==> src/rtl/prach_pkg.sv <==
// Shared types and defaults for the PRACH long-sequence chain.
// - NUM_CH_DEF / CHN_W_DEF : default TDM channel count and channel index width
// - iq_t  : one signed I/Q sample pair, [0]=I, [1]=Q
// - chn_t : channel index at the default width
package prach_pkg;
    localparam int NUM_CH_DEF = 8;
    localparam int CHN_W_DEF  = 8;

    typedef logic signed [1:0][15:0] iq_t;
    typedef logic [CHN_W_DEF-1:0]    chn_t;
endpackage

==> src/rtl/prach_hb2_sched_hold.sv <==
// Per-channel holding memory for the even-phase sample of each I/Q pair.
// - wr_en/wr_addr/wr_data : write port, used on the even phase
// - rd_en/rd_addr         : read port, used on the odd phase
// - rd_data               : registered read data; holds its value between reads
//   and returns the contents from before any same-edge write.
// The array itself has no reset so it can map to distributed RAM.
module prach_hb2_sched_hold
    import prach_pkg::*;
#(
    parameter int AW = 3
) (
    input  logic          clk,
    input  logic          rst_n,
    input  logic          wr_en,
    input  logic [AW-1:0] wr_addr,
    input  iq_t           wr_data,
    input  logic          rd_en,
    input  logic [AW-1:0] rd_addr,
    output iq_t           rd_data
);

    localparam int DEPTH = 2 ** AW;

    iq_t mem_r [DEPTH];

    // Write port: store the even-phase sample of a channel
    always_ff @(posedge clk) begin
        if (wr_en) begin
            mem_r[wr_addr] <= wr_data;
        end
    end

    // Read register: doubles as the dp1 output stage, so it only moves on a read
    always_ff @(posedge clk or negedge rst_n) begin
        if (!rst_n) begin
            rd_data <= '0;
        end else if (rd_en) begin
            rd_data <= mem_r[rd_addr];
        end
    end

endmodule

==> src/rtl/prach_hb2_sched.sv <==
// Input-side scheduler for the two-channel halfband-2 decimator.
// Pairs consecutive samples of each TDM channel into (dp1, dp2) operands,
// checks TDM slot order and reports protocol errors as sticky bits.
// - clk, rst_n            : clock, asynchronous active-low reset
// - en                    : low discards input and clears pairing state
// - din_dq/din_chn/din_valid/sync_in : TDM sample stream, sync marks slot 0
// - dout_dp1/dout_dp2/dout_chn/dout_valid/sync_out : pair output, 1-cycle latency
// - err_chn/err_order/err_clr : sticky error bits and their clear
module prach_hb2_sched
    import prach_pkg::*;
#(
    parameter int NUM_CH = NUM_CH_DEF,
    parameter int CHN_W  = CHN_W_DEF
) (
    input  logic             clk,
    input  logic             rst_n,
    input  logic             en,
    input  iq_t              din_dq,
    input  logic [CHN_W-1:0] din_chn,
    input  logic             din_valid,
    input  logic             sync_in,
    output iq_t              dout_dp1,
    output iq_t              dout_dp2,
    output logic [CHN_W-1:0] dout_chn,
    output logic             dout_valid,
    output logic             sync_out,
    output logic             err_chn,
    output logic             err_order,
    input  logic             err_clr
);

    localparam int IDX_W = (NUM_CH > 1) ? $clog2(NUM_CH) : 1;
    localparam int PH_N  = 2 ** IDX_W;
    localparam logic [CHN_W-1:0] EXP_AFTER_SYNC = (NUM_CH == 1) ? {CHN_W{1'b0}} : CHN_W'(1);

    logic [PH_N-1:0]  phase_r;
    logic [PH_N-1:0]  phase_nxt_s;
    logic [CHN_W-1:0] exp_chn_r;
    logic [CHN_W-1:0] exp_chn_nxt_s;
    logic             sync_pend_r;
    logic             sync_pend_nxt_s;

    logic             in_qual_s;
    logic             chn_ok_s;
    logic             accept_s;
    logic             sync_q_s;
    logic [IDX_W-1:0] idx_s;
    logic [CHN_W-1:0] exp_cmp_s;
    logic             phase_cur_s;
    logic             even_s;
    logic             odd_s;
    logic             order_bad_s;
    logic             chn_bad_s;

    assign in_qual_s = en & din_valid;
    assign chn_ok_s  = (32'(din_chn) < NUM_CH);
    assign accept_s  = in_qual_s & chn_ok_s;
    assign chn_bad_s = in_qual_s & ~chn_ok_s;
    assign sync_q_s  = in_qual_s & sync_in;
    // Only the low bits address per-channel state; accept_s guarantees range.
    assign idx_s     = din_chn[IDX_W-1:0];

    // Sync forces the qualifying sample to slot 0 and to the even phase
    always_comb begin
        exp_cmp_s   = exp_chn_r;
        phase_cur_s = phase_r[idx_s];
        if (sync_q_s) begin
            exp_cmp_s   = {CHN_W{1'b0}};
            phase_cur_s = 1'b0;
        end else begin
            exp_cmp_s   = exp_chn_r;
            phase_cur_s = phase_r[idx_s];
        end
    end

    assign even_s      = accept_s & ~phase_cur_s;
    assign odd_s       = accept_s & phase_cur_s;
    assign order_bad_s = accept_s & (din_chn != exp_cmp_s);

    // Next-state for phase bits, expected slot counter and sync-pending flag
    always_comb begin
        phase_nxt_s     = phase_r;
        exp_chn_nxt_s   = exp_chn_r;
        sync_pend_nxt_s = sync_pend_r;
        if (!en) begin
            phase_nxt_s     = {PH_N{1'b0}};
            exp_chn_nxt_s   = {CHN_W{1'b0}};
            sync_pend_nxt_s = 1'b0;
        end else if (din_valid) begin
            if (sync_q_s) begin
                phase_nxt_s     = {PH_N{1'b0}};
                exp_chn_nxt_s   = EXP_AFTER_SYNC;
                sync_pend_nxt_s = 1'b1;
            end else begin
                if (32'(exp_chn_r) == NUM_CH - 1) begin
                    exp_chn_nxt_s = {CHN_W{1'b0}};
                end else begin
                    exp_chn_nxt_s = exp_chn_r + CHN_W'(1);
                end
                if (odd_s) begin
                    sync_pend_nxt_s = 1'b0;
                end else begin
                    sync_pend_nxt_s = sync_pend_r;
                end
            end
            if (accept_s) begin
                phase_nxt_s[idx_s] = ~phase_cur_s;
            end else begin
                phase_nxt_s[idx_s] = phase_nxt_s[idx_s];
            end
        end else begin
            phase_nxt_s     = phase_r;
            exp_chn_nxt_s   = exp_chn_r;
            sync_pend_nxt_s = sync_pend_r;
        end
    end

    // Pairing and slot-tracking state registers
    always_ff @(posedge clk or negedge rst_n) begin
        if (!rst_n) begin
            phase_r     <= {PH_N{1'b0}};
            exp_chn_r   <= {CHN_W{1'b0}};
            sync_pend_r <= 1'b0;
        end else begin
            phase_r     <= phase_nxt_s;
            exp_chn_r   <= exp_chn_nxt_s;
            sync_pend_r <= sync_pend_nxt_s;
        end
    end

    prach_hb2_sched_hold #(
        .AW (IDX_W)
    ) u_hold (
        .clk     (clk),
        .rst_n   (rst_n),
        .wr_en   (even_s),
        .wr_addr (idx_s),
        .wr_data (din_dq),
        .rd_en   (odd_s),
        .rd_addr (idx_s),
        .rd_data (dout_dp1)
    );

    // Output stage: dp2/chn hold between pairs, valid and sync_out are pulses
    always_ff @(posedge clk or negedge rst_n) begin
        if (!rst_n) begin
            dout_dp2   <= '0;
            dout_chn   <= {CHN_W{1'b0}};
            dout_valid <= 1'b0;
            sync_out   <= 1'b0;
        end else begin
            dout_valid <= odd_s;
            sync_out   <= odd_s & sync_pend_r;
            if (odd_s) begin
                dout_dp2 <= din_dq;
                dout_chn <= din_chn;
            end
        end
    end

    // Sticky errors: a new error in the clear cycle wins over err_clr
    always_ff @(posedge clk or negedge rst_n) begin
        if (!rst_n) begin
            err_chn   <= 1'b0;
            err_order <= 1'b0;
        end else begin
            err_chn   <= chn_bad_s | (err_chn & ~err_clr);
            err_order <= order_bad_s | (err_order & ~err_clr);
        end
    end

endmodule
==> config.mk <==
export PLATFORM = ihp-sg13g2
export DESIGN_NAME = prach_hb2_sched
export DESIGN_NICKNAME = d
export VERILOG_FILES = /design/src/rtl/prach_pkg.sv /design/src/rtl/prach_hb2_sched_hold.sv /design/src/rtl/prach_hb2_sched.sv
export SDC_FILE = /design/constraint.sdc
export NUM_CORES = 1
export LEC_CHECK = 0
export ABC_AREA = 0
export BUFFER_PORTS_ARGS = -buffer_cell sg13g2_buf_1
export CORE_MARGIN = 20
export CORE_UTILIZATION = 59
export DETAILED_ROUTE_END_ITERATION = 12
export PLACE_DENSITY = 0.8
export SYNTH_ARGS = -nofsm -noshare
export SYNTH_HDL_FRONTEND = slang
export SYNTH_SLANG_ARGS = --single-unit
==> constraint.sdc <==
create_clock -name clk -period 1.4 [get_ports clk]
set_input_delay 0.07 -clock clk [delete_from_list [all_inputs] [get_ports clk]]
set_output_delay 0.07 -clock clk [all_outputs]
set_load 0.005 [all_outputs]
**Yosys cells after proc, flatten, opt, wreduce, memory -nomap -nowiden**

Memories as Yosys holds them, arrays and structs flattened. A register that Yosys moved wholly into a read port is not among the register bits.
Index checks and enable logic that the tools add are counted.

- Register bits: 61
- Memory bits (writable): 256
- Input port bits: 46
- Output and inout bits: 76
- Logic and storage cells: 63
- Memories: 1

Memory list:

| memory | words | bits a word | rd ports | clocked after Yosys merged registers in | wr ports | RTL line | text |
|---|---|---|---|---|---|---|---|
| u_hold.mem_r | 8 | 32 | 1 | 1 | 1 | prach_hb2_sched_hold.sv:24 | `iq_t mem_r [DEPTH];` |

- $add $sub $neg: 1
- Magnitude comparators: 3
- Eq/ne operators: 4
- Mux-type cells: 26
- Bitwise operators: 15
- Reductions and logical operators: 3

Operators with widths:

| kind | count |
|---|---|
| 8-bit 2-to-1 mux | 11 |
| 8-bit bitwise mux | 2 |
| 1-bit bitwise AND | 10 |
| 1-bit 2-to-1 mux | 10 |
| 8-bit by 1-bit adder with 8-bit output (second input constant) | 1 |
| 8-bit by 3-bit equality test with 1-bit output (second input constant) | 1 |
| 8-bit by 4-bit less-than comparator with 1-bit output (second input constant) | 1 |
| 8-bit != test | 1 |
| 1-bit binary-select mux with 3-bit select | 2 |
| 3-bit by 4-bit less-than comparator with 1-bit output (second input constant) | 1 |
| 1-bit demux with 3-bit select | 1 |
| 3-bit by 1-bit greater-or-equal comparator with 1-bit output (second input constant) | 1 |
| 3-bit by 1-bit != test with 1-bit output (second input constant) | 1 |
| 1-bit NOT | 3 |
| 2-bit by 1-bit != test with 1-bit output (second input constant) | 1 |
| 1-bit OR | 2 |
| 2-bit AND reduction | 1 |
| 1-bit logical AND | 1 |
| 1-bit zero test | 1 |

**Logic depth before layout (Yosys ltp)**

Gate-level depths: netlist (run 1).

- Depth after elaboration: 11
- Mapped depth: 10
- Gate-level depth less buffers: 6

**Modules after synthesis**

A second synthesis (run 1) with hierarchy kept.

- Cell total of the unflattened synthesis: 1083
- Area total of the unflattened synthesis: 29919.2 um^2

By module, submodules not included:

| module | instances | cells each | area an instance (um^2) | sequential area each (um^2) |
|---|---|---|---|---|
| prach_hb2_sched_hold | 1 | 837 | 24697.6 | 14108.8 |
| prach_hb2_sched | 1 | 246 | 5221.6 | 2988.3 |

**Least setup slack after synthesis (run 1)**

Ideal clock, no wire load.

- Kind: input to register
- Start: input din_chn[6]
- End: memory u_hold.mem_r[7][10] (netlist bit)
- Data arrival time: 1065 ps
- Required time: 1278 ps
- Slack: 213 ps
- Cell stages on the path: 9
- Cell sequence: or3_1 buf_4 nand3b_1 nor2b_2 buf_8 and3_1 buf_4 buf_8 mux2_1

- Word-level cells in the longest chain between the ends: 5

RTL lines:

| element | RTL line | text |
|---|---|---|
| start: declaration | prach_hb2_sched.sv:19 | `input logic [CHN_W-1:0] din_chn,` |
| 8-bit by 4-bit less-than comparator with 1-bit output | prach_hb2_sched.sv:56 | `assign chn_ok_s = (32'(din_chn) < NUM_CH);` |
| 1-bit bitwise AND | prach_hb2_sched.sv:57 | `assign accept_s = in_qual_s & chn_ok_s;` |
| 1-bit bitwise AND | prach_hb2_sched.sv:76 | `assign even_s = accept_s & ~phase_cur_s;` |
| 1-bit 2-to-1 mux | prach_hb2_sched_hold.sv:28 | `if (wr_en) begin` |
| 1-bit 2-to-1 mux (implied by the code) | prach_hb2_sched_hold.sv:29 | `mem_r[wr_addr] <= wr_data;` |
| end: declaration | prach_hb2_sched_hold.sv:24 |  |

Every way passes these cells.

**Final worst setup path (run 1)**

- Start: register phase_r[1]
- End: memory u_hold.mem_r[5][3] (netlist bit)

- Word-level cells in the longest chain between the ends: 7

RTL lines:

| element | RTL line | text |
|---|---|---|
| start: declaration | prach_hb2_sched.sv:36 | `logic [PH_N-1:0] phase_r;` |
| start signal: assignment | prach_hb2_sched.sv:121 | `phase_r <= {PH_N{1'b0}};` |
| start signal: assignment | prach_hb2_sched.sv:125 | `phase_r <= phase_nxt_s;` |
| 1-bit binary-select mux with 3-bit select | prach_hb2_sched.sv:72 | `phase_cur_s = phase_r[idx_s];` |
| 1-bit 2-to-1 mux (implied by the code) | prach_hb2_sched.sv:72 |  |
| 1-bit 2-to-1 mux | prach_hb2_sched.sv:67 | `if (sync_q_s) begin` |
| 1-bit NOT | prach_hb2_sched.sv:76 |  |
| 1-bit bitwise AND | prach_hb2_sched.sv:76 |  |
| 1-bit 2-to-1 mux | prach_hb2_sched_hold.sv:28 |  |
| 1-bit 2-to-1 mux (implied by the code) | prach_hb2_sched_hold.sv:29 |  |

Every way passes these cells. The select of a mux whose other input is x is not followed.

==> summary.md, run 1 <==
| Metric | Value |
|---|---|
| Status | complete, no violations |
| Critical path class | register to register |
| Total die area | 0.0694 sq mm |
| Syn avg cell area | 25.6 sq um |
| Ys flop type | dfrbpq_1 |
| Most common cell after layout, fill and taps aside | mux2_1 |
| Initial antenna violation count | 0 |
| Fin crit share | 96.0% |
| Pwr/cell area | ~650 mW/mm^2 |
| Critical path required time | 1.60 ns |
| CP Cell Sequence | mux2_1 -> a22oi_1 -> a21o_2 -> nand4_1 -> buf_2 -> buf_4 -> mux2_1 |
| # Taps | 0 |
| First-pass GRT wire length | approximately 84 mm |
| WL Metal4 | 1.35 mm |
| Wl on Metal2 | 29.4 mm |
| Peak VDD IR | 0.0112 V |
| Critical Path AT | 1.55 ns |
| Seq pwr share | 59.9% |
| Number of diodes | 0 |
| Maximum fanout along the worst path | 7 |
| Chip width | 263 um |
| DRC viols | 0 |
| Clk pwr share | 36.0% |
| # H-tree levels | 3 |
| Synth-to-Final Area Change | 22.0% |
| Number of distinct library cells after synthesis | 34 |
| Most area-consuming cells after synthesis | dfrbpq_1 58%, mux2_1 23%, mux4_1 3.4% |
| Wire per inst | 32.3 um |
| CP Launch Type | register |
| Gate Count Post-Synth | 1149 |
| Clock Latency Late Sink | around 0.32 ns |
| Post-Place Setup Slack | -0.0968 ns |
| Top Ports | 122 |
| RSZ-0062 raised after global routing | no |
| Max-fanout violation count | 0 |
| Reg-to-reg slack, setup | 0.06 ns |
| Final hold viol count | 0 |
| Placed cell areas | 0.0330 sq mm |
| Metal3 routed wirelength | 24.6 mm |
| Slew Viols, Final | 0 |
| Clk sinks | between 300 and 400 |
| Critical Path Slowest Stage Cell | dfrbpq_1 |
| DP HPWL | 41.0 mm |
| Antenna-violating nets left | 0 |
| Share of cells above drive strength 1 | under 10% |
| CTS tree | done |
| Commonest cells after routing, fill and taps aside | 381 x mux2_1, 349 x dfrbpq_1, 256 x tiehi |
| Final GP Congestion | 0.507 |
| CTS clock-pin slew for the worst setup and hold paths | 0.03 ns |
| Sw Share | approximately 15% |
| Total power draw | 0.0232 W |
| CTS max path bufs | 3 |
| First-pass DRT Iterations | 5 |
| Initial Util | 60.2% |
| Design Area, Final | roughly 0.036 sq mm |
| Static Leak | 1110 nW |
| GRT overflow | 0 |
| Final worst slack | 0.0562 ns |
| Max Clock Freq | 0.744 GHz |
| CP dominant cell by count | mux2_1 |
| Minimum clock period | 1.34 ns |
| Vias per cell | 6.08 |
| Die height | 263 um |
| Via Count | 10.4k |
| Row cnt | between 50 and 60 |
| Critical Path Sink Type | register |
| Ys Warns | 1 |
| Seq/Total Area, Yosys | 58.0% |
| MaxCap Viol Count | 0 |
| Routed WL | 55.5 mm |
| Critical path buffers and inverters | 2 |
| CTS Root Cell | buf_8 |
| Final setup vio count | 0 |
| Crit-path max cell delay | 0.20 ns |
| Core footprint | 0.0489 sq mm |
| HP Class | input port to register |
| Combined area of all synthesized cells | 0.0295 sq mm |
| Slew Limit Headroom | 85.7% |
| Crit path max-delay family | compound AO/OA/AOI/OAI gates |
| Area leader, netlist | dfrbpq_1 |
| Combinational power share | under 10% |
| Top cell type's share of synthesized area | 58.0% |
| Largest net degree at the start of global routing | 9 |
| Flops & latches, synth | 349 |
| Number of global-route vias before repair | between 10k and 15k |
| Port Buf Inserts | 121 |
| Slew @ Worst Pin | approximately 0.36 ns |
| NumNets Final | 1758 |
| Worst Skew | 0.0104 ns |
| Cts bufs inserted | 53 |
| Pint | 0.0197 W |
| Initial drt markers | 571 |
| Net Sw Power | 0.00346 W |
| GRT Overall Usage | 10.4% |
==> power by group through the flow <==
| stage | clock network [W] | registers (W) | logic (W) |
|---|---|---|---|
| after floorplan | 0 | 0.0140 | 0.000584 |
| after global placement | 0 | 0.0140 | 0.000862 |
| after detailed placement | 0 | 0.0140 | 0.000881 |
| after CTS | 0.00838 | 0.0139 | 0.000944 |
| after global routing | 0.00870 | 0.0139 | 0.00104 |
| final | 0.00834 | 0.0139 | 0.000960 |
==> Yosys cell counts, types with 4 or more instances <==
| library cell | number |
|---|---|
| nand3_1 | 6 |
| buf_2 | 17 |
| nand4_1 | 7 |
| buf_8 | 10 |
| inv_1 | 8 |
| and2_1 | 15 |
| nor2b_1 | 16 |
| a21o_1 | 12 |
| nand2_1 | 13 |
| a21oi_1 | 20 |
| mux2_1 | 381 |
| a22oi_1 | 45 |
| mux4_1 | 26 |
| buf_16 | 15 |
| buf_4 | 19 |
| or2_1 | 5 |
| o21ai_1 | 41 |
| a221oi_1 | 18 |
| buf_1 | 63 |
| nand2b_1 | 4 |
| xnor2_1 | 5 |
| nor2_1 | 35 |
| dfrbpq_1 | 349 |
| and3_1 | 4 |
==> cell type report <==
| type | instances | area [sq um] |
|---|---|---|
| flip-flops and latches | 349 | 17100 |
| inverters | 9 | 50.8 |
| repair buffers | 377 | 4020 |
| tie cells | 256 | 1860 |
| multi-input cells | 666 | 10500 |
| clock buffers | 58 | 2410 |
| fillers | 1866 | 13000 |
==> registers in the layout, indices dropped and copies added, names as in the netlist <==
name            count
exp_chn_r           8
sync_out            1
sync_pend_r         1
err_chn             1
u_hold.rd_data     32
dout_valid          1
phase_r             8
dout_chn            8
u_hold.mem_r      256
dout_dp2           32
err_order           1
==> through the flow <==
| stage | instances | TNS [ns] | hold slack [ns] | util (%) |
|---|---|---|---|---|
| finish | 1715 | 0 | 0.0338 | 73.5 |
| global route | 1715 | 0 | 0.0177 | 73.5 |
| CTS | 1715 | 0 | 0.00859 | 73.4 |
| detailed placement | 1625 | -8.39 | 0.264 | 67.4 |
| global placement | 1625 | -1.05 | 0.262 | 67.4 |
| floorplan | 1404 | 0 | 0.167 | - |
==> logic make-up after synthesis <==
group	share of synthesized area, %
xor+xnor	0.296
compound gates	4.94
flops	58.0
mux	26.8
other cells	0.0246
buf+inv	6.29
simple gates	3.58
==> path summary, 6_finish.rpt <==
path | end | cells past startpoint | from
max | u_hold.mem_r[5][3] | 7 | phase_r[1]
min | u_hold.mem_r[1][25] | 2 | din_dq[25]
max reg2reg | u_hold.mem_r[5][3] | 7 | phase_r[1]
min reg2reg | sync_out | 2 | sync_pend_r
max in group asynchronous | u_hold.rd_data[29] | 3 | rst_n
min in group asynchronous | u_hold.rd_data[3] | 2 | rst_n
==> routing by layer <==
layer   vias up  share of wire [%]  GRT usage (%)
Metal1     5339                  -              -
Metal2     4860                 53           26.0
Metal3      231                 44           16.7
Metal4        5                2.4         0.0188
Metal5        -               0.12              0
==> worst register-to-register path, stage delays in order (launching register included) <==
cell	delay [ns]
dfrbpq_1	0.20
mux2_1	0.13
a22oi_1	0.11
a21o_2	0.18
nand4_1	0.19
buf_2	0.16
buf_4	0.11
mux2_1	0.15
==> repair_timing <==
action | in CTS | in global routing
gates resized for setup | 0 | 2
hold buffers | 32 | 0
setup buffers | 0 | 0
setup endpoints to repair | 0 | 112
endpoints found under the hold margin | 35 | 0
Note: power is estimated with default switching activity, not from simulation.
==> run 2: changes to the inputs <==
--- a/config.mk
+++ b/config.mk
@@ -5,12 +5,12 @@
 export SDC_FILE = /design/constraint.sdc
 export NUM_CORES = 1
 export LEC_CHECK = 0
-export ABC_AREA = 0
-export BUFFER_PORTS_ARGS = -buffer_cell sg13g2_buf_1
+export ABC_AREA = 1
 export CORE_MARGIN = 20
-export CORE_UTILIZATION = 59
+export CORE_UTILIZATION = 63
 export DETAILED_ROUTE_END_ITERATION = 12
-export PLACE_DENSITY = 0.8
+export DONT_BUFFER_PORTS = 1
+export PLACE_DENSITY = 0.81
 export SYNTH_ARGS = -nofsm -noshare
 export SYNTH_HDL_FRONTEND = slang
 export SYNTH_SLANG_ARGS = --single-unit
==> summary.md, run 2 <==
| Metric | Value |
|---|---|
| Final hold viol count | 36 (+36) |
| Sequential standard cell area | 0.0171 sq mm (unchanged) |
| Slew @ Worst Pin | 0.624 ns (+0.266 ns) |
| Max FFs per register | 256 (unchanged) |
| Combined area of all synthesized cells | 0.0347 sq mm (+18%) |
| Final setup vio count | 0 (unchanged) |
| Final hold slack | -0.0311 ns (-0.0649 ns) |
| CTS clock-pin slew for the worst setup and hold paths | 0.03 ns (about the same) |
| Initial antenna violation count | 0 (unchanged) |
| Final core occ | 73.2% (-0.27 points) |
| Top-count cell post-synth | nand2_1 |
| Critical path class | register to register |
| RSZ-0062 raised after global routing | no |
| Static Leak | 1160 nW (+4.5%) |
| GRT overflow | 0 (unchanged) |
| Critical Path AT | 1.54 ns (about the same) |
| Via Count | 16.8k (+61%) |
| Minimum clock period | 1.33 ns (-0.0148 ns) |
| Routed WL | 80.4 mm (+45%) |
| Gate Count Post-Synth | 2195 (+91%) |
| Total die area | 0.0755 sq mm (+8.8%) |
| Seq pwr share | 60.2% (+0.3 points) |
| Net Sw Power | 0.00356 W (+3.0%) |
| Fin crit share | 94.9% (-1.1 points) |
| Final GP Congestion | 0.551 (+8.6%) |
| # Post-CTS Setup Buffers | 0 (unchanged) |
| Critical path buffers and inverters | 3 (+1) |
| HP Class | input port to async pin |
| Largest net degree at the start of global routing | 61 (+52) |
| Crit path depth | 9 (+2) |
| Post-synth top cells | 666 x nand2_1, 349 x dfrbpq_1, 257 x nand4_1, 181 x nand2_2, 150 x inv_1 |
| Commonest cells after routing, fill and taps aside | 666 x nand2_1, 349 x dfrbpq_1, 257 x nand4_1 |
| Chip width | 275 um (+4.3%) |
| Core footprint | 0.0540 sq mm (+10%) |
| Fillers | 2342 (+26%) |
| Max Clock Freq | 0.752 GHz (+1.1%) |
| CP Cell Sequence | nand3_1 -> nand2_2 -> nor2_2 -> buf_1 -> nand3_1 -> buf_2 -> buf_4 -> nand2_2 -> nand2_1 |
| # Taps | 0 (unchanged) |
| Ys Warns | 1 (unchanged) |
| CTS tree | done |
| Pwr/cell area | 583 mW/mm^2 (-9.6%) |
| Syn avg cell area | 15.8 sq um (-38%) |
| Max-fanout violation count | 2 (+2) |
| Cts bufs inserted | 53 (unchanged) |
| Seq/Total Area, Yosys | 49.2% (-8.8 points) |
| CP Launch Type | register |
| Slew Limit Headroom | 75.1% (-11 points) |
| Reg-to-reg slack, setup | 0.07 ns (about the same) |
| Pint | 0.0195 W (-1.3%) |
| Clk pwr share | 36.7% (+0.7 points) |
| Status | finished, violations left |
| Critical Path Slowest Stage Cell | nand3_1 |
| Area occupied by multi-input gates | 0.0129 sq mm (+23%) |
| Wire per inst | 30.0 um (-7.2%) |
| Die height | 275 um (+4.3%) |
| CTS Root Cell | buf_8 |
| Area leader, netlist | dfrbpq_1 |
| Initial drt markers | 1169 (+100%) |
| Register with the most flip-flops | u_hold.mem_r |
| Critical Path Sink Type | register |
| Vias per cell | 6.25 (+2.8%) |
| Placed cell areas | 0.0361 sq mm (+9.4%) |
| DP HPWL | 57.1 mm (+39%) |
| Metal3 routed wirelength | 36.3 mm (+47%) |
| Clock Latency Late Sink | 0.33 ns (about the same) |
| Flops & latches, synth | 349 (unchanged) |
| Wl on Metal2 | 38.0 mm (+29%) |
| Worst Skew | 0.0123 ns (+0.00193 ns) |
| Number of global-route vias before repair | 16.0k (+42%) |
| Antenna-violating nets left | 0 (unchanged) |
| Most area-consuming cells after synthesis | dfrbpq_1 49%, nand2_1 14%, nand4_1 8.1% |
| Reg2reg end | u_hold.mem_r[0][25] |
| WL Metal4 | 5.89 mm (+340%) |
| Clk sinks | 349 (unchanged) |
| Initial Util | 64.3% (+4.1 points) |
| Sw Share | 15.4% (+0.55 points) |
| Crit-path max cell delay | 0.22 ns (+0.02 ns) |
| Crit path max-delay family | simple AND/OR/NAND/NOR gates |
| First-pass DRT Iterations | 5 (unchanged) |
| Top Ports | 122 (unchanged) |
| Row cnt | 61 (+5.2%) |
| CTS max path bufs | 3 (unchanged) |
| MaxCap Viol Count | 0 (unchanged) |
| Number of diodes | 0 (unchanged) |
| First-pass GRT wire length | 119 mm (+41%) |
| Critical path required time | 1.61 ns (about the same) |
| Synth-to-Final Area Change | 13.8% |
| Ys flop type | dfrbpq_1 |
| Design Area, Final | 0.0395 sq mm (+10%) |
| Maximum fanout along the worst path | 8 (+1) |
| Failing checks | negative hold slack, max-fanout violations |
| Total negative setup slack | 0 ns (unchanged) |
| Reg2reg start | phase_r[6] |
| Combinational power share | 3.1% (-1.0 points) |
| NumNets Final | 2722 (+55%) |
| GRT Overall Usage | 13.3% (+2.9 points) |
| Top cell type's share of synthesized area | 49.2% (-8.8 points) |
| Share of cells above drive strength 1 | 16.0% (+6.0 points) |
| Number of distinct library cells after synthesis | 27 (-21%) |
| Biggest regs | u_hold.mem_r x256, dout_dp2 x32, u_hold.rd_data x32 |
| # H-tree levels | 3 (unchanged) |
| Most common cell after layout, fill and taps aside | nand2_1 |
| Port Buf Inserts | 0 (-100%) |
| DRC viols | 0 (unchanged) |
| Slew Viols, Final | 0 (unchanged) |
| R2r worst-path depth | 9 (+2) |
| Peak VDD IR | 0.0211 V (+88%) |
run 2: changes by cell type after synthesis, sizes merged, moves of 89 or more:
cell | before | now
nand2 | 13 | 847
mux2 | 381 | 0
nand4 | 7 | 257
inv | 9 | 156
buf | 124 | 221
nand3 | 6 | 100
o21ai | 41 | 130
run 2: what timing repair did:
item | in CTS | in global routing
resized for setup | 2 | 2
hold buffers | 41 | 2
setup endpoints to repair | 4 | 38
hold endpoints to repair | 331 | 22
run 2: layout make-up:
cell class	count	share of cell area, %
Multi-Input combinational cell	1468	32.6
Tie cell	256	4.70
Clock buffer	58	6.10
Inverter	156	2.23
Timing Repair Buffer	392	11.1
Sequential cell	349	43.3
run 2: worst max path at each step:
stage                          start                   to  slack (ns)
after detailed placement     sync_in  u_hold.mem_r[2][19]       -0.24
final                     phase_r[6]  u_hold.mem_r[0][25]        0.07
after global routing      phase_r[7]  u_hold.mem_r[4][27]       0.007
after floorplan              sync_in  u_hold.mem_r[0][23]        0.29
after CTS                 phase_r[7]  u_hold.mem_r[4][27]        0.01
after global placement    din_chn[6]  u_hold.mem_r[7][26]       -0.08
run 2: cells by family (layout without fill, tap and decap cells):
| group | after synthesis | count (layout) | share of synthesized area [%] |
|---|---|---|---|
| AO/OA/AOI/OAI | 142 | 142 | 3.81 |
| buffers and inverters | 377 | 606 | 13.7 |
| other | 1 | 256 | 0.0209 |
| AND/OR/NAND/NOR | 1322 | 1322 | 33.1 |
| flip-flops | 349 | 349 | 49.2 |
| XOR/XNOR | 4 | 4 | 0.167 |
run 2: per-layer routing:
layer   vias to the layer above  part of all wire, %  global-route usage (%)
Metal5                        -                 0.32                  0.0768
Metal3                      895                   45                    21.4
Metal4                       17                  7.3                   0.691
Metal2                     7726                   47                    32.3
Metal1                     8118                    -                       -
run 2: per-stage QoR:
step	instances	power (W)	worst slack (ns)	hold slack, ns
after floorplan	2450	0.0144	0.294	0.151
after global placement	2540	0.0144	-0.0757	0.155
after detailed placement	2541	0.0144	-0.241	0.160
after CTS	2640	0.0229	0.0109	0.0113
after global routing	2679	0.0234	0.00655	0.0218
final	2679	0.0231	0.0709	-0.0311
run 2: power by group through the flow:
stage	Sequential, W	Combinational [W]	Clock, W
2_1_floorplan	0.0140	0.000424	0
3_3_place_gp	0.0140	0.000445	0
3_5_place_dp	0.0140	0.000460	0
4_1_cts	0.0139	0.000634	0.00844
5_1_grt	0.0139	0.000793	0.00878
6_report	0.0139	0.000721	0.00846
==> run 3: changes to the inputs <==
--- a/config.mk
+++ b/config.mk
@@ -11,6 +11,7 @@
 export DETAILED_ROUTE_END_ITERATION = 12
 export DONT_BUFFER_PORTS = 1
 export PLACE_DENSITY = 0.81
+export SETUP_SLACK_MARGIN = 0.3
 export SYNTH_ARGS = -nofsm -noshare
 export SYNTH_HDL_FRONTEND = slang
 export SYNTH_SLANG_ARGS = --single-unit
==> summary.md, run 3 (same netlist as run 2, synthesis figures left out) <==
| Metric | Value |
|---|---|
| DRC viols | 0 (unchanged) |
| Minimum clock period | 1.53 ns (+0.198 ns) |
| Failing checks | negative hold slack, max-fanout violations, negative setup slack |
| Final setup vio count | 119 (+119) |
| Critical Path Sink Type | register |
| First-pass DRT Iterations | 5 (unchanged) |
| Most common cell after layout, fill and taps aside | nand2_2 |
| Total power draw | 0.0234 W (+1.5%) |
| Clk sinks | 349 (unchanged) |
| Seq pwr share | 59.3% (-0.9 points) |
| Critical Path Slowest Stage Cell | nand4_1 |
| Largest net degree at the start of global routing | 66 (+8.2%) |
| Critical Path AT | 1.73 ns (+0.19 ns) |
| CTS Root Cell | buf_8 |
| HP Class | input port to async pin |
| GRT Overall Usage | 15.5% (+2.2 points) |
| Routed WL | 109 mm (+36%) |
| Number of global-route vias before repair | 17.4k (+8.8%) |
| Final GP Congestion | 0.562 (+2.2%) |
| Max FFs per register | 256 (unchanged) |
| Pint | 0.0195 W (+0.18%) |
| Metal3 usage in global routing | 22.1% (+0.71 points) |
| Die height | 275 um (unchanged) |
| GRT overflow | 0 (unchanged) |
| MaxCap Viol Count | 0 (unchanged) |
| CTS tree | done |
| Reg-to-reg slack, setup | -0.13 ns (-0.20 ns) |
| Critical path class | register to register |
| Vias per cell | 7.26 (+16%) |
| CP Launch Type | register |
| Via Count | 19.9k (+19%) |
| Wire per inst | 39.8 um (+33%) |
| Net Sw Power | 0.00388 W (+8.9%) |
| Slew Viols, Final | 0 (unchanged) |
| Crit-path max cell delay | 0.23 ns (about the same) |
| Initial antenna violation count | 0 (unchanged) |
| Design Area, Final | 0.0442 sq mm (+12%) |
| Fin crit share | 109% (+14 points) |
| RSZ-0062 raised after global routing | yes |
| Critical path buffers and inverters | 5 (+2) |
| Commonest cells after routing, fill and taps aside | 444 x nand2_2, 403 x nand2_1, 343 x dfrbpq_1 |
| Max-fanout violation count | 1 (-1) |
| Crit path max-delay family | simple AND/OR/NAND/NOR gates |
| Antenna-violating nets left | 0 (unchanged) |
| Static Leak | 1080 nW (-6.9%) |
| Initial drt markers | 2289 (+96%) |
| Number of diodes | 0 (unchanged) |
| Peak VDD IR | 0.00966 V (-54%) |
| CP Cell Sequence | nand3_1 -> nand2_2 -> nor2_2 -> buf_1 -> buf_1 -> buf_2 -> buf_8 -> buf_1 -> nand4_1 -> nand2_2 |
| Register with the most flip-flops | u_hold.mem_r |
| Core footprint | 0.0540 sq mm (unchanged) |
| Worst Skew | 0.0152 ns (+0.00289 ns) |
| Final hold viol count | 42 (+17%) |
| Placed cell areas | 0.0362 sq mm (+0.29%) |
| Chip width | 275 um (unchanged) |
| Row cnt | 61 (unchanged) |
| Port Buf Inserts | 0 (unchanged) |
| Pwr/cell area | 529 mW/mm^2 (-9.3%) |
| Top Ports | 122 (unchanged) |
| Share of cells above drive strength 1 | 28.4% (+12 points) |
| Sw Share | 16.6% (+1.1 points) |
| Critical path required time | 1.60 ns (about the same) |
| Clk pwr share | 37.0% (+0.3 points) |
| # Taps | 0 (unchanged) |
| GR peak layer | Metal2 |
| Final hold slack | -0.130 ns (-0.0992 ns) |
| Global routing usage on Metal4 | 3.01% (+2.3 points) |
| Slew Limit Headroom | 86.2% (+11 points) |
| CP dominant cell by count | buf_1 |
| CTS clock-pin slew for the worst setup and hold paths | 0.03 ns (about the same) |
| NumNets Final | 2789 (+2.5%) |
| Combinational power share | 3.6% (+0.5 points) |
| Status | finished, violations left |
| Clock Latency Late Sink | 0.33 ns (about the same) |
| Initial Util | 64.3% (unchanged) |
| Cts bufs inserted | 53 (unchanged) |
| Slew @ Worst Pin | 0.347 ns (-0.277 ns) |
| Routing usage on Metal2 | 38.9% (+6.6 points) |
| Max Clock Freq | 0.655 GHz (-13%) |
| CTS max path bufs | 3 (unchanged) |
| # H-tree levels | 3 (unchanged) |
| First-pass GRT wire length | 136 mm (+15%) |
| DP HPWL | 57.1 mm (about the same) |
| Synth-to-Final Area Change | 27.3% |
| Final worst slack | -0.127 ns (-0.198 ns) |
| Biggest regs | u_hold.mem_r x256, dout_dp2 x32, u_hold.rd_data x32 |
| Fillers | 1561 (-33%) |
| Total die area | 0.0755 sq mm (unchanged) |
| Maximum fanout along the worst path | 8 (unchanged) |
[run 3: changes by cell type in the layout (fill, tap and decap cells not counted), moves of 20 or more]
cell,before,now
buf_16,49,123
nand2_2,181,444
buf_4,45,15
nand2_1,666,403
buf_1,186,166
buf_8,51,87
[run 3: power groups by stage]
stage                     registers [W]  clock network, W  logic (W)
after detailed placement         0.0140                 0   0.000461
after CTS                        0.0139           0.00842   0.000648
after global routing             0.0139           0.00889   0.000894
final                            0.0139           0.00867   0.000846
after global placement           0.0140                 0   0.000446
after floorplan                  0.0140                 0   0.000424
[run 3: metal layers]
layer / up-vias / routed length (um)
Metal3: 2170 / 42500
Metal2: 9370 / 46800
Metal5: - / 984
Metal1: 8268 / -
Metal4: 121 / 19000
[run 3: worst reg2reg max path: stages (launching register included)]
cell,delay [ns]
dfrbpq_2,0.20
nand3_1,0.09
nand2_2,0.09
nor2_2,0.14
buf_1,0.14
buf_1,0.09
buf_2,0.10
buf_8,0.10
buf_1,0.14
nand4_1,0.23
nand2_2,0.09
[run 3: stage by stage]
| step | util, % | cells | setup TNS, ns | setup slack, ns |
|---|---|---|---|---|
| 5_1_grt | 81.9 | 2746 | -9.58 | -0.132 |
| 3_3_place_gp | 67.0 | 2536 | -5.65 | -0.0822 |
| 2_1_floorplan | - | 2450 | 0 | 0.298 |
| 3_5_place_dp | 67.0 | 2542 | -27.39 | -0.472 |
| 6_report | 81.9 | 2746 | -5.61 | -0.127 |
| 4_1_cts | 78.6 | 2686 | 0 | 0.139 |
[run 3: area by class of cell]
cell class                      instances  area [sq um]  area share (%)
Clock buffer                           58          2410            5.45
Inverter                              156           889            2.01
Multi-Input combinational cell       1468         13800            31.3
Sequential cell                       349         17100            38.7
Tie cell                              256          1860            4.20
Timing Repair Buffer                  459          8130            18.4
[run 3: worst paths after layout]
check	from	endpoint	cells after the start
min in group clk	en	sync_pend_r	6
max	phase_r[1]	u_hold.mem_r[1][26]	10
min reg2reg	u_hold.mem_r[2][2]	u_hold.mem_r[2][2]	2
max in group asynchronous	rst_n	dout_dp2[2]	3
max reg2reg	phase_r[1]	u_hold.mem_r[1][26]	10
min	rst_n	phase_r[2]	0
[run 3: what timing repair did]
item / CTS / global route
pin swaps: 33 / 33
endpoints found under the setup margin: 333 / 342
endpoints found under the hold margin: 325 / 17
setup buffers: 45 / 17
gates resized for setup: 362 / 190
hold buffers: 41 / 7
